## src/rtl/ps2_pkg.sv

```systemverilog
// ---------------------------------------------------------------------------
// ps2_pkg
//   Shared PS/2 definitions used by the host transmitter and the existing
//   keyboard receiver side of the codebase.
//
//   Contents:
//     ps2_tx_state_e    host-to-device transmitter state encoding
//     PS2_CMD_*         common host command bytes
//     PS2_RSP_*         common device response bytes
//     PS2_FRAME_BITS    bits per frame: start, 8 data, parity, stop
//     ps2_odd_parity()  parity bit that makes the 9-bit {parity,data} odd
// ---------------------------------------------------------------------------
package ps2_pkg;

    typedef enum logic [2:0] {
        IDLE    = 3'd0,
        INHIBIT = 3'd1,
        REQ     = 3'd2,
        SEND    = 3'd3,
        ACK     = 3'd4,
        RELEASE = 3'd5
    } ps2_tx_state_e;

    localparam logic [7:0] PS2_CMD_SET_LEDS = 8'hED;
    localparam logic [7:0] PS2_CMD_RESET    = 8'hFF;
    localparam logic [7:0] PS2_CMD_ECHO     = 8'hEE;

    localparam logic [7:0] PS2_RSP_ACK      = 8'hFA;
    localparam logic [7:0] PS2_RSP_RESEND   = 8'hFE;

    localparam int PS2_FRAME_BITS = 11;

    function automatic logic ps2_odd_parity(input logic [7:0] data);
        return ~^data;
    endfunction

endpackage

```

## src/rtl/ps2_sync_edge.sv

```systemverilog
// ---------------------------------------------------------------------------
// ps2_sync_edge
//   Multi-flop synchronizer for one asynchronous PS/2 line, plus a registered
//   falling-edge pulse derived from the synchronized level.
//
//   Parameters:
//     SYNC_STAGES  flop stages in the synchronizer chain (minimum 2)
//     IDLE_LEVEL   value the chain is reset to (PS/2 lines idle high)
//
//   Ports:
//     clk      in   system clock
//     rst      in   synchronous, active-high reset
//     in_i     in   raw line level
//     level_o  out  synchronized line level
//     fe_o     out  1-cycle pulse: synchronized level went 1 -> 0
// ---------------------------------------------------------------------------
module ps2_sync_edge #(
    parameter int   SYNC_STAGES = 3,
    parameter logic IDLE_LEVEL  = 1'b1
) (
    input  logic clk,
    input  logic rst,
    input  logic in_i,
    output logic level_o,
    output logic fe_o
);

    logic [SYNC_STAGES-1:0] sync_q;
    logic                   prev_q;
    logic                   fe_q;

    // NOTE: sequential state is updated with non-blocking assignments so every
    // flop samples the pre-edge value of its neighbour; blocking here would
    // collapse the synchronizer chain into a single stage.
    always_ff @(posedge clk) begin
        if (rst) begin
            // Reset to the idle level so leaving reset never fakes an edge.
            sync_q <= {SYNC_STAGES{IDLE_LEVEL}};
            prev_q <= IDLE_LEVEL;
            fe_q   <= 1'b0;
        end else begin
            sync_q <= {sync_q[SYNC_STAGES-2:0], in_i};
            prev_q <= sync_q[SYNC_STAGES-1];
            fe_q   <= prev_q & ~sync_q[SYNC_STAGES-1];
        end
    end

    assign level_o = sync_q[SYNC_STAGES-1];
    assign fe_o    = fe_q;

endmodule

```

## src/rtl/ps2_host_tx.sv

```systemverilog
// ---------------------------------------------------------------------------
// ps2_host_tx
//   PS/2 host-to-device transmitter. Sends one command byte to the device
//   using the host-request-to-send sequence: hold ps2_clk low, pull ps2_data
//   low (start bit), release ps2_clk, then shift data/parity/stop out on the
//   device's falling clock edges and read the device ACK bit.
//
//   Parameters:
//     INHIBIT_CYCLES  clk cycles ps2_clk is held low before the request
//     TIMEOUT_CYCLES  max clk cycles between device clock falling edges, or
//                     waiting for line release, before the transfer aborts
//     SYNC_STAGES     synchronizer depth on ps2_clk_i / ps2_data_i (>= 2)
//
//   Compile-time option:
//     PS2_TX_RETRY_EN  when defined, a NACK or timeout re-sends the latched
//                      byte once from INHIBIT before reporting the failure.
//
//   Ports:
//     clk, rst      system clock, synchronous active-high reset
//     tx_valid      request to send tx_data
//     tx_data       command byte
//     tx_ready      high in IDLE; byte accepted on tx_valid && tx_ready
//     ps2_clk_i     raw ps2_clk line level
//     ps2_data_i    raw ps2_data line level
//     ps2_clk_oe    1 = pull ps2_clk low
//     ps2_data_oe   1 = pull ps2_data low
//     busy          transfer in progress
//     rx_inhibit    equals busy; blocks the receiver during host frames
//     done          1-cycle pulse: byte sent and ACKed
//     ack_err       1-cycle pulse: device did not ACK
//     timeout       1-cycle pulse: device went silent for TIMEOUT_CYCLES
// ---------------------------------------------------------------------------
module ps2_host_tx
    import ps2_pkg::*;
#(
    parameter int INHIBIT_CYCLES = 5000,
    parameter int TIMEOUT_CYCLES = 1000000,
    parameter int SYNC_STAGES    = 3
) (
    input  logic       clk,
    input  logic       rst,
    input  logic       tx_valid,
    input  logic [7:0] tx_data,
    output logic       tx_ready,
    input  logic       ps2_clk_i,
    input  logic       ps2_data_i,
    output logic       ps2_clk_oe,
    output logic       ps2_data_oe,
    output logic       busy,
    output logic       rx_inhibit,
    output logic       done,
    output logic       ack_err,
    output logic       timeout
);

    localparam int INH_W   = $clog2(INHIBIT_CYCLES) + 1;
    localparam int TO_W    = $clog2(TIMEOUT_CYCLES) + 1;
    localparam int SHIFT_W = PS2_FRAME_BITS - 1;   // start bit is driven in REQ

    localparam logic [INH_W-1:0] INH_LAST = INH_W'(INHIBIT_CYCLES - 1);
    localparam logic [TO_W-1:0]  TO_LAST  = TO_W'(TIMEOUT_CYCLES - 1);
    localparam logic [3:0]       STOP_IDX = 4'(SHIFT_W - 1);

`ifdef PS2_TX_RETRY_EN
    localparam logic RETRY_EN = 1'b1;
`else
    localparam logic RETRY_EN = 1'b0;
`endif

    // -----------------------------------------------------------------------
    // Line synchronizers
    // -----------------------------------------------------------------------
    logic clk_level;
    logic clk_fe;
    logic data_level;
    logic data_fe_unused;

    ps2_sync_edge #(
        .SYNC_STAGES (SYNC_STAGES),
        .IDLE_LEVEL  (1'b1)
    ) u_clk_sync (
        .clk     (clk),
        .rst     (rst),
        .in_i    (ps2_clk_i),
        .level_o (clk_level),
        .fe_o    (clk_fe)
    );

    ps2_sync_edge #(
        .SYNC_STAGES (SYNC_STAGES),
        .IDLE_LEVEL  (1'b1)
    ) u_data_sync (
        .clk     (clk),
        .rst     (rst),
        .in_i    (ps2_data_i),
        .level_o (data_level),
        .fe_o    (data_fe_unused)
    );

    // -----------------------------------------------------------------------
    // Transmit FSM with registered line enables and status pulses
    // -----------------------------------------------------------------------
    ps2_tx_state_e      state_q;
    logic               clk_oe_q;
    logic               data_oe_q;
    logic               done_q;
    logic               ack_err_q;
    logic               timeout_q;
    logic [INH_W-1:0]   inh_cnt_q;
    logic [TO_W-1:0]    to_cnt_q;
    logic [3:0]         idx_q;
    logic [SHIFT_W-1:0] shift_q;     // {stop, parity, data[7:0]}
    logic               nack_q;
    logic               retried_q;

    always_ff @(posedge clk) begin
        if (rst) begin
            state_q   <= IDLE;
            clk_oe_q  <= 1'b0;
            data_oe_q <= 1'b0;
            done_q    <= 1'b0;
            ack_err_q <= 1'b0;
            timeout_q <= 1'b0;
            inh_cnt_q <= '0;
            to_cnt_q  <= '0;
            idx_q     <= '0;
            // NOTE: the shift register is reset only for clean, deterministic
            // state; it is always reloaded on accept before being read.
            shift_q   <= '0;
            nack_q    <= 1'b0;
            retried_q <= 1'b0;
        end else begin
            done_q    <= 1'b0;
            ack_err_q <= 1'b0;
            timeout_q <= 1'b0;

            case (state_q)
                IDLE: begin
                    clk_oe_q  <= 1'b0;
                    data_oe_q <= 1'b0;
                    if (tx_valid) begin
                        shift_q   <= {1'b1, ps2_odd_parity(tx_data), tx_data};
                        retried_q <= 1'b0;
                        nack_q    <= 1'b0;
                        inh_cnt_q <= '0;
                        clk_oe_q  <= 1'b1;
                        state_q   <= INHIBIT;
                    end
                end

                INHIBIT: begin
                    if (inh_cnt_q == INH_LAST) begin
                        // Start bit and clock release on the same edge.
                        clk_oe_q  <= 1'b0;
                        data_oe_q <= 1'b1;
                        to_cnt_q  <= '0;
                        idx_q     <= '0;
                        state_q   <= REQ;
                    end else begin
                        inh_cnt_q <= inh_cnt_q + 1'b1;
                    end
                end

                REQ, SEND, ACK, RELEASE: begin
                    if (to_cnt_q == TO_LAST) begin
                        // Device went silent; this wins over a coincident edge.
                        if (RETRY_EN && !retried_q) begin
                            retried_q <= 1'b1;
                            inh_cnt_q <= '0;
                            clk_oe_q  <= 1'b1;
                            data_oe_q <= 1'b0;
                            state_q   <= INHIBIT;
                        end else begin
                            clk_oe_q  <= 1'b0;
                            data_oe_q <= 1'b0;
                            timeout_q <= 1'b1;
                            state_q   <= IDLE;
                        end
                    end else begin
                        to_cnt_q <= clk_fe ? '0 : to_cnt_q + 1'b1;

                        case (state_q)
                            REQ: state_q <= SEND;

                            SEND: begin
                                if (clk_fe) begin
                                    data_oe_q <= ~shift_q[idx_q];
                                    idx_q     <= idx_q + 4'd1;
                                    if (idx_q == STOP_IDX) begin
                                        state_q <= ACK;
                                    end
                                end
                            end

                            ACK: begin
                                if (clk_fe) begin
                                    // Device pulls data low to acknowledge.
                                    nack_q  <= data_level;
                                    state_q <= RELEASE;
                                end
                            end

                            default: begin   // RELEASE
                                if (clk_level && data_level) begin
                                    if (!nack_q) begin
                                        done_q  <= 1'b1;
                                        state_q <= IDLE;
                                    end else if (RETRY_EN && !retried_q) begin
                                        retried_q <= 1'b1;
                                        nack_q    <= 1'b0;
                                        inh_cnt_q <= '0;
                                        clk_oe_q  <= 1'b1;
                                        data_oe_q <= 1'b0;
                                        state_q   <= INHIBIT;
                                    end else begin
                                        ack_err_q <= 1'b1;
                                        state_q   <= IDLE;
                                    end
                                end
                            end
                        endcase
                    end
                end

                default: begin
                    // Unused encodings: release the bus and recover.
                    clk_oe_q  <= 1'b0;
                    data_oe_q <= 1'b0;
                    state_q   <= IDLE;
                end
            endcase
        end
    end

    assign tx_ready    = (state_q == IDLE);
    assign busy        = (state_q != IDLE);
    assign rx_inhibit  = busy;
    assign ps2_clk_oe  = clk_oe_q;
    assign ps2_data_oe = data_oe_q;
    assign done        = done_q;
    assign ack_err     = ack_err_q;
    assign timeout     = timeout_q;

endmodule

```

## config.mk

```make
export PLATFORM = ihp-sg13g2
export DESIGN_NAME = ps2_host_tx
export DESIGN_NICKNAME = d
export VERILOG_FILES = /design/src/rtl/ps2_pkg.sv /design/src/rtl/ps2_sync_edge.sv /design/src/rtl/ps2_host_tx.sv
export SDC_FILE = /design/constraint.sdc
export NUM_CORES = 1
export LEC_CHECK = 0
export BUFFER_PORTS_ARGS = -buffer_cell sg13g2_buf_2
export CELL_PAD_IN_SITES_DETAIL_PLACEMENT = 0
export CELL_PAD_IN_SITES_GLOBAL_PLACEMENT = 1
export CORE_AREA = 24 24 148 139
export DETAILED_ROUTE_END_ITERATION = 16
export DIE_AREA = 0 0 172 163
export PLACE_DENSITY_LB_ADDON = 0.15
export SLEW_MARGIN = 20
export SYNTH_ARGS = -nofsm -noshare
export SYNTH_HDL_FRONTEND = slang
export SYNTH_HIERARCHICAL = 1
export SYNTH_SLANG_ARGS = --single-unit
```

## constraint.sdc

```tcl
create_clock -name clk -period 1.7 [get_ports clk]
set_input_delay 0.17 -clock clk [delete_from_list [all_inputs] [get_ports clk]]
set_output_delay 0.17 -clock clk [all_outputs]
set_load 0.01 [all_outputs]
```

==> results of run 1 <==
==> per-stage QoR <==
step	setup WS [ns]	cell area, um2	instances	utilization [%]
CTS	0.1930	7620	513	56.13
global placement	0.2077	7136	481	52.57
detailed placement	0.2227	7136	481	52.57
finish	0.2031	7669	516	56.50
floorplan	0.3815	6960	450	-
global route	0.009654	7669	516	56.50
==> worst max-delay path by stage <==
stage                     slack [ns]                         to  depth (start not counted)                      start
after floorplan                 0.38  to_cnt_q[17]$_SDFFE_PP0P_                          9    state_q[2]$_SDFFE_PP0P_
after detailed placement        0.22   to_cnt_q[4]$_SDFFE_PP0P_                          7  inh_cnt_q[5]$_SDFFE_PP0P_
after global placement          0.21   to_cnt_q[4]$_SDFFE_PP0P_                          7    state_q[2]$_SDFFE_PP0P_
final                           0.20      idx_q[3]$_SDFFE_PP0P_                          7  inh_cnt_q[5]$_SDFFE_PP0P_
after global routing            0.01   to_cnt_q[4]$_SDFFE_PP0P_                          7    state_q[2]$_SDFFE_PP0P_
after CTS                       0.19      idx_q[3]$_SDFFE_PP0P_                          7  inh_cnt_q[5]$_SDFFE_PP0P_
==> registers in the layout, summed over array words and instances, names as in the netlist, 3 cells and up <==
register and cells:
idx_q 4, inh_cnt_q 14, shift_q 10, state_q 3
to_cnt_q 21, u_clk_sync/sync_q 3, u_data_sync/sync_q 3
==> area by class of cell <==
cell class                      instances  area (um2)  share of cell area, %
Clock inverter                         14       76.20                 0.9936
Inverter                               13       70.76                 0.9226
Timing Repair Buffer                   58       495.3                  6.458
Tie cell                               66       479.0                  6.246
Clock buffer                           17       391.9                  5.110
Multi-Input combinational cell        282        2923                  38.11
Sequential cell                        66        3233                  42.16
==> power breakdown <==
group | internal (mW) | total, mW | switching [mW]
combinational | 0.182 | 0.509 | 0.328
clock | 0.733 | 1.19 | 0.456
sequential | 2.18 | 2.22 | 0.0369
==> tightest hold or removal path, delay by kind of cell <==
kind,cells,cell delay (ns)
simple gates,1,0.03
compound gates,1,0.05
buf+inv,1,0.06
==> metal layers <==
metal   part of all wire, %  vias up  global-route usage, %
Metal1                    -     1577                      -
Metal2                   54     1284                  13.84
Metal3                   46       19                  9.624
Metal4                 0.64        0                      0
Metal5                    0        -                      0
==> impl_results.md, run 1 <==
- Outcome: finished, violations left
- Failing checks: fanout limit
- Latest clock arrival within the worst-skew pair: 0.34 ns
- Setup violators final: 0
- PwrDens: 511.2 mW/mm2
- CTS tree: done
- Gr usage total: 5.761%
- Setup TNS: 0 ns
- # DRC: 0
- Critical Path RT: 1.91 ns
- Final hold slack: 0.02282 ns
- Die H: 163 um
- First-pass GRT wire length: 18520 um
- CP max stage delay: 0.24 ns
- Routed wire length: 10860 um
- Worst slew pin tran: 0.3354 ns
- Clk pin slew, worst setup/hold paths: 0.03 ns
- Post-route Metal2 wirelength: 5826 um
- Root buf cell: buf_4
- Worst R2R Path Depth: 7
- Yosys warning count: 5
- Average cell area after synthesis: 16.80 um2
- Hold_sp: tx_data[4]
- Crit-path cells: nor4_2 > nand4_1 > o21ai_1 > buf_1 > nand4_1 > or4_1 > nand2_1
- Cell area after synthesis: 0.006503 mm2
- Worst R2R Start: inh_cnt_q[5]$_SDFFE_PP0P_
- Routed Antenna Nets: 0
- Layout cell share with drive strength beyond 1: 9.496%
- CP Data Arrival Time: 1.71 ns
- Number of vias per cell: 5.581
- WS Path Type: register to register
- Hold Vio Cnt, Final: 0
- P&R area growth vs syn: 17.94%
- Hold EP: shift_q[4]$_SDFFE_PP0P_
- Setup bufs post-CTS: 0
- Starting density of the core: 47.90%
- Fin nets: 517
- Total CTS buffers: 17
- Tightest Hold Check Type: primary input to register
- Critical Path End Type: register
- Metal3 wire len: 4966 um
- Pins Over Slew Limit: 0
- Reg-to-reg endpoint: idx_q[3]$_SDFFE_PP0P_
- N_taps: 0
- Clk sinks: 66
- GPL Wtd Cong: 0.4755
- Crit path launch type: register
- Worst R2R Setup Slack: 0.20 ns
- Detailed Route Iter0 Violations: 126
- Most frequent cells in the layout: 66 x dfrbpq_1, 66 x tiehi, 35 x nand2_1, 35 x nor2_1, 33 x buf_1
- Drt pass-1 iters: 4
- Clock Skew: 0.009280 ns
- Fillers: 766
- Ant. Diodes: 0
- Max-fanout violation count: 1
- Std-Cell Rows: 29
- Hold Path Stages: 3
- WL Metal4: 70 um
- Max IR drop VDD: 7670 uV
- Die Width: 172 um
- Peak Freq: 668.0 MHz
- Syn Inst Count: 387
- Worst-path maximum fanout: 4
- IO buf count: 20
- Routed len/inst: 21.05 um
- GRT overflow: 0
- CORE AREA: 0.01358 mm2
- Hold buffer count at cts: 1
- Antenna violations before repair: 0
- Delay-heaviest family, CP: simple AND/OR/NAND/NOR gates
- Buf/Inv on CP: 1
- Tot Pwr: 3.921 mW
- Detailed Place HPWL: 8246 um
- Die area: 0.02804 mm2
- Deepest clock path buffer count: 2
- CP dominant cell by count: nand4_1
- Largest net degree at the start of global routing: 17
- Period utilisation layout: 88.06%
- Vias in the first global route: 3119
- I/O pin count: 21
- Max-cap check violation count: 0
- RSZ-0062 raised after global routing: no
- Post-CTS resize count: 0
- DR vias: 2880
- CP max-delay cell: o21ai_1
- H-tree levels: 4
- Minimum clock period: 1.497 ns
- Leakage: 398.2 nW
- Worst slew margin: 86.62%
Power figures use the tool's default switching activity.
==> inputs of run 2 (changes only) <==
--- a/config.mk
+++ b/config.mk
@@ -11,2 +11,3 @@
 export CORE_AREA = 24 24 148 139
+export CTS_CLUSTER_SIZE = 7
 export DETAILED_ROUTE_END_ITERATION = 16
==> constraint.sdc (replaced) <==
create_clock -name clk -period 1.43 [get_ports clk]
set_input_delay 0 -clock clk [delete_from_list [all_inputs] [get_ports clk]]
set_output_delay 0 -clock clk [all_outputs]
set_load 0.01 [all_outputs]
==> run 2 against run 1 <==
Compared with the run above: the run still ends with fanout limit unresolved; power grew 21%; final cell count grew 5.4%; sequential share of layout area shrank 1.9 points; critical endpoint is now to_cnt_q[8]$_SDFFE_PP0P_; via count grew 3.5%; first-iteration DRC count shrank 4.0%; highest routed layer unchanged.
==> impl_results.md, run 2 (synthesized netlist as in run 1, its figures left out) <==
- Worst slew margin: 89.13% (was 86.62%)
- Worst-path maximum fanout: 8 (was 4)
- Detailed Route Iter0 Violations: 121 (was 126)
- Tightest Hold Check Type: primary input to register (unchanged)
- Metal2 Use GR: 13.38% (was 13.84%)
- Ant. Diodes: 0 (unchanged)
- Max-cap check violation count: 0 (unchanged)
- Metal4 Use GR: 0% (unchanged)
- CP max stage delay: 0.19 ns (was 0.24 ns)
- H-tree levels: 4 (unchanged)
- Most frequent cells in the layout: 66 x tiehi, 59 x dfrbpq_1, 41 x buf_1 (was 66 x dfrbpq_1, 66 x tiehi, 35 x nand2_1, 35 x nor2_1, 33 x buf_1)
- Crit path launch type: register (unchanged)
- CP Depth: 8 (was 7)
- CP dominant cell by count: nand4_1 (unchanged)
- Top Registers: to_cnt_q x21, inh_cnt_q x14, shift_q x10 (unchanged)
- Clock power frac: 29.9% (was 30.3%)
- Detailed Place HPWL: 8156 um (was 8246 um)
- Setup violators final: 0 (unchanged)
- I/O pin count: 21 (unchanged)
- Fin nets: 545 (was 517)
- Worst slew pin tran: 0.2727 ns (was 0.3354 ns)
- Drt pass-1 iters: 4 (unchanged)
- Combinational fraction of design power: 14.4% (was 13.0%)
- Root buf cell: buf_4 (unchanged)
- Latest clock arrival within the worst-skew pair: 0.33 ns (was 0.34 ns)
- CP Data Arrival Time: 1.55 ns (was 1.71 ns)
- WS Path Type: register to register (unchanged)
- Largest net degree at the start of global routing: 17 (unchanged)
- Outcome: finished, violations left (unchanged)
- RSZ-0062 raised after global routing: yes (was no)
- Area of the multi-input gates: 0.002965 mm2 (was 0.002923 mm2)
- Routed wire length: 10920 um (was 10860 um)
- Max IR drop VDD: 9822 uV (was 7670 uV)
- Sw frac: 21.01% (was 20.94%)
- GPL Wtd Cong: 0.4775 (was 0.4755)
- P&R area growth vs syn: 23.86% (was 17.94%)
- Leakage: 373.4 nW (was 398.2 nW)
- Hold Path Stages: 3 (unchanged)
- Crit-path cells: nor4_2 > nand4_1 > o21ai_1 > buf_8 > buf_4 > nand4_1 > xor2_1 > nor2_1 (was nor4_2 > nand4_1 > o21ai_1 > buf_1 > nand4_1 > or4_1 > nand2_1)
- Switch Pwr: 0.9960 mW (was 0.8208 mW)
- Failing checks: fanout limit (unchanged)
- Gr usage total: 5.602% (was 5.761%)
- Clock Skew: 0.003015 ns (was 0.009280 ns)
- Layout cell share with drive strength beyond 1: 13.97% (was 9.496%)
- Peak Freq: 749.7 MHz (was 668.0 MHz)
- Final hold slack: 0.1874 ns (was 0.02282 ns)
- Clk pin slew, worst setup/hold paths: 0.03 ns (about the same)
- PwrDens: 588.6 mW/mm2 (was 511.2 mW/mm2)
- Pins Over Slew Limit: 0 (unchanged)
- N_taps: 0 (unchanged)
- Std-Cell Rows: 29 (unchanged)
- Hold Vio Cnt, Final: 0 (unchanged)
- Commonest non-fill, non-tap cell in the layout: tiehi
- Register area: 0.003246 mm2 (was 0.003233 mm2)
- DR vias: 2981 (was 2880)
- Total CTS buffers: 17 (unchanged)
- Largest register FFs: 21 (unchanged)
- CP max-delay cell: dfrbpq_2 (was o21ai_1)
- Die area: 0.02804 mm2 (unchanged)
- First-pass GRT wire length: 18010 um (was 18520 um)
- Critical Path End Type: register (unchanged)
- Period utilisation layout: 93.28% (was 88.06%)
- Biggest register: to_cnt_q (unchanged)
- Delay-heaviest family, CP: simple AND/OR/NAND/NOR gates (unchanged)
- Metal3 Usage GRT: 9.422% (was 9.624%)
- # DRC: 0 (unchanged)
- Minimum clock period: 1.334 ns (was 1.497 ns)
- Starting density of the core: 47.90% (unchanged)
- GRT overflow: 0 (unchanged)
- IO buf count: 20 (unchanged)
- Tot Pwr: 4.741 mW (was 3.921 mW)
- CORE AREA: 0.01358 mm2 (unchanged)
- Routed len/inst: 20.07 um (was 21.05 um)
- Buf/Inv on CP: 2 (was 1)
- Worst R2R Path Depth: 8 (was 7)
- Busiest grt layer: Metal2 (unchanged)
- Die H: 163 um (unchanged)
- Reg power frac: 55.7% (was 56.7%)
- CTS tree: done (unchanged)
- Clk sinks: 66 (unchanged)
- Critical Path RT: 1.64 ns (was 1.91 ns)
- Fillers: 778 (was 766)
- Deepest clock path buffer count: 2 (unchanged)
- Die Width: 172 um (unchanged)
- Routed Antenna Nets: 0 (unchanged)
- Vias in the first global route: 3074 (was 3119)
- Number of vias per cell: 5.480 (was 5.581)
- Antenna violations before repair: 0 (unchanged)
- Max-fanout violation count: 1 (unchanged)
- Cell Int Power: 3.745 mW (was 3.099 mW)
==> run 2: per-layer routing <==
layer   vias up  routed length [um]  share of wire, %
Metal5        -                   0                 0
Metal4        0                  96              0.88
Metal3       26                4930                45
Metal2     1320                5892                54
Metal1     1635                   -                 -
==> run 2: final timing paths <==
check,from,to,slack [ns]
worst min-delay path,rst,state_q[0]$_SDFFE_PP0P_,0.19
worst min register to register,nack_q$_SDFFE_PP0P_,done$_SDFF_PP0_,0.26
worst max-delay path,inh_cnt_q[6]$_SDFFE_PP0P_,to_cnt_q[8]$_SDFFE_PP0P_,0.1
worst max register to register,inh_cnt_q[6]$_SDFFE_PP0P_,to_cnt_q[8]$_SDFFE_PP0P_,0.1
==> run 2: layout make-up <==
cell class / instances / share of cell area (%)
Sequential cell: 66 / 40.30
Multi-Input combinational cell: 282 / 36.81
Timing Repair Buffer: 86 / 10.23
Tie cell: 66 / 5.947
Clock buffer: 17 / 4.866
Clock inverter: 14 / 0.9462
Inverter: 13 / 0.9011
==> run 2: timing repair <==
item                                    4_1_cts  5_1_grt
endpoints found under the setup margin        0       33
setup buffers                                 0        7
hold buffers                                 12        0
gates resized for setup                       0       21
endpoints found under the hold margin        14        0
==> run 2: stage by stage <==
step                std cells  utilization (%)  setup WS [ns]  TNS [ns]  cell area [um2]
floorplan                 450                -         0.1115         0             6960
global placement          495            53.54        0.02943         0             7268
detailed placement        495            53.54        0.07279         0             7268
CTS                       538            58.43        0.05361         0             7933
global route              544            59.33       -0.04299   -0.2847             8054
finish                    544            59.33        0.09616         0             8054
==> run 2: power groups by stage <==
stage	Clock [mW]	Sequential [mW]	Combinational (mW)
2_1_floorplan	0	2.65	0.456
3_3_place_gp	0	2.66	0.636
3_5_place_dp	0	2.66	0.635
4_1_cts	1.46	2.64	0.657
5_1_grt	1.55	2.65	0.762
6_report	1.42	2.64	0.681
==> run 2: tightest hold or removal path, cell delays in order <==
cell and delay (ns):
dlygate4sd3_1 0.35, buf_2 0.10, a21oi_1 0.04
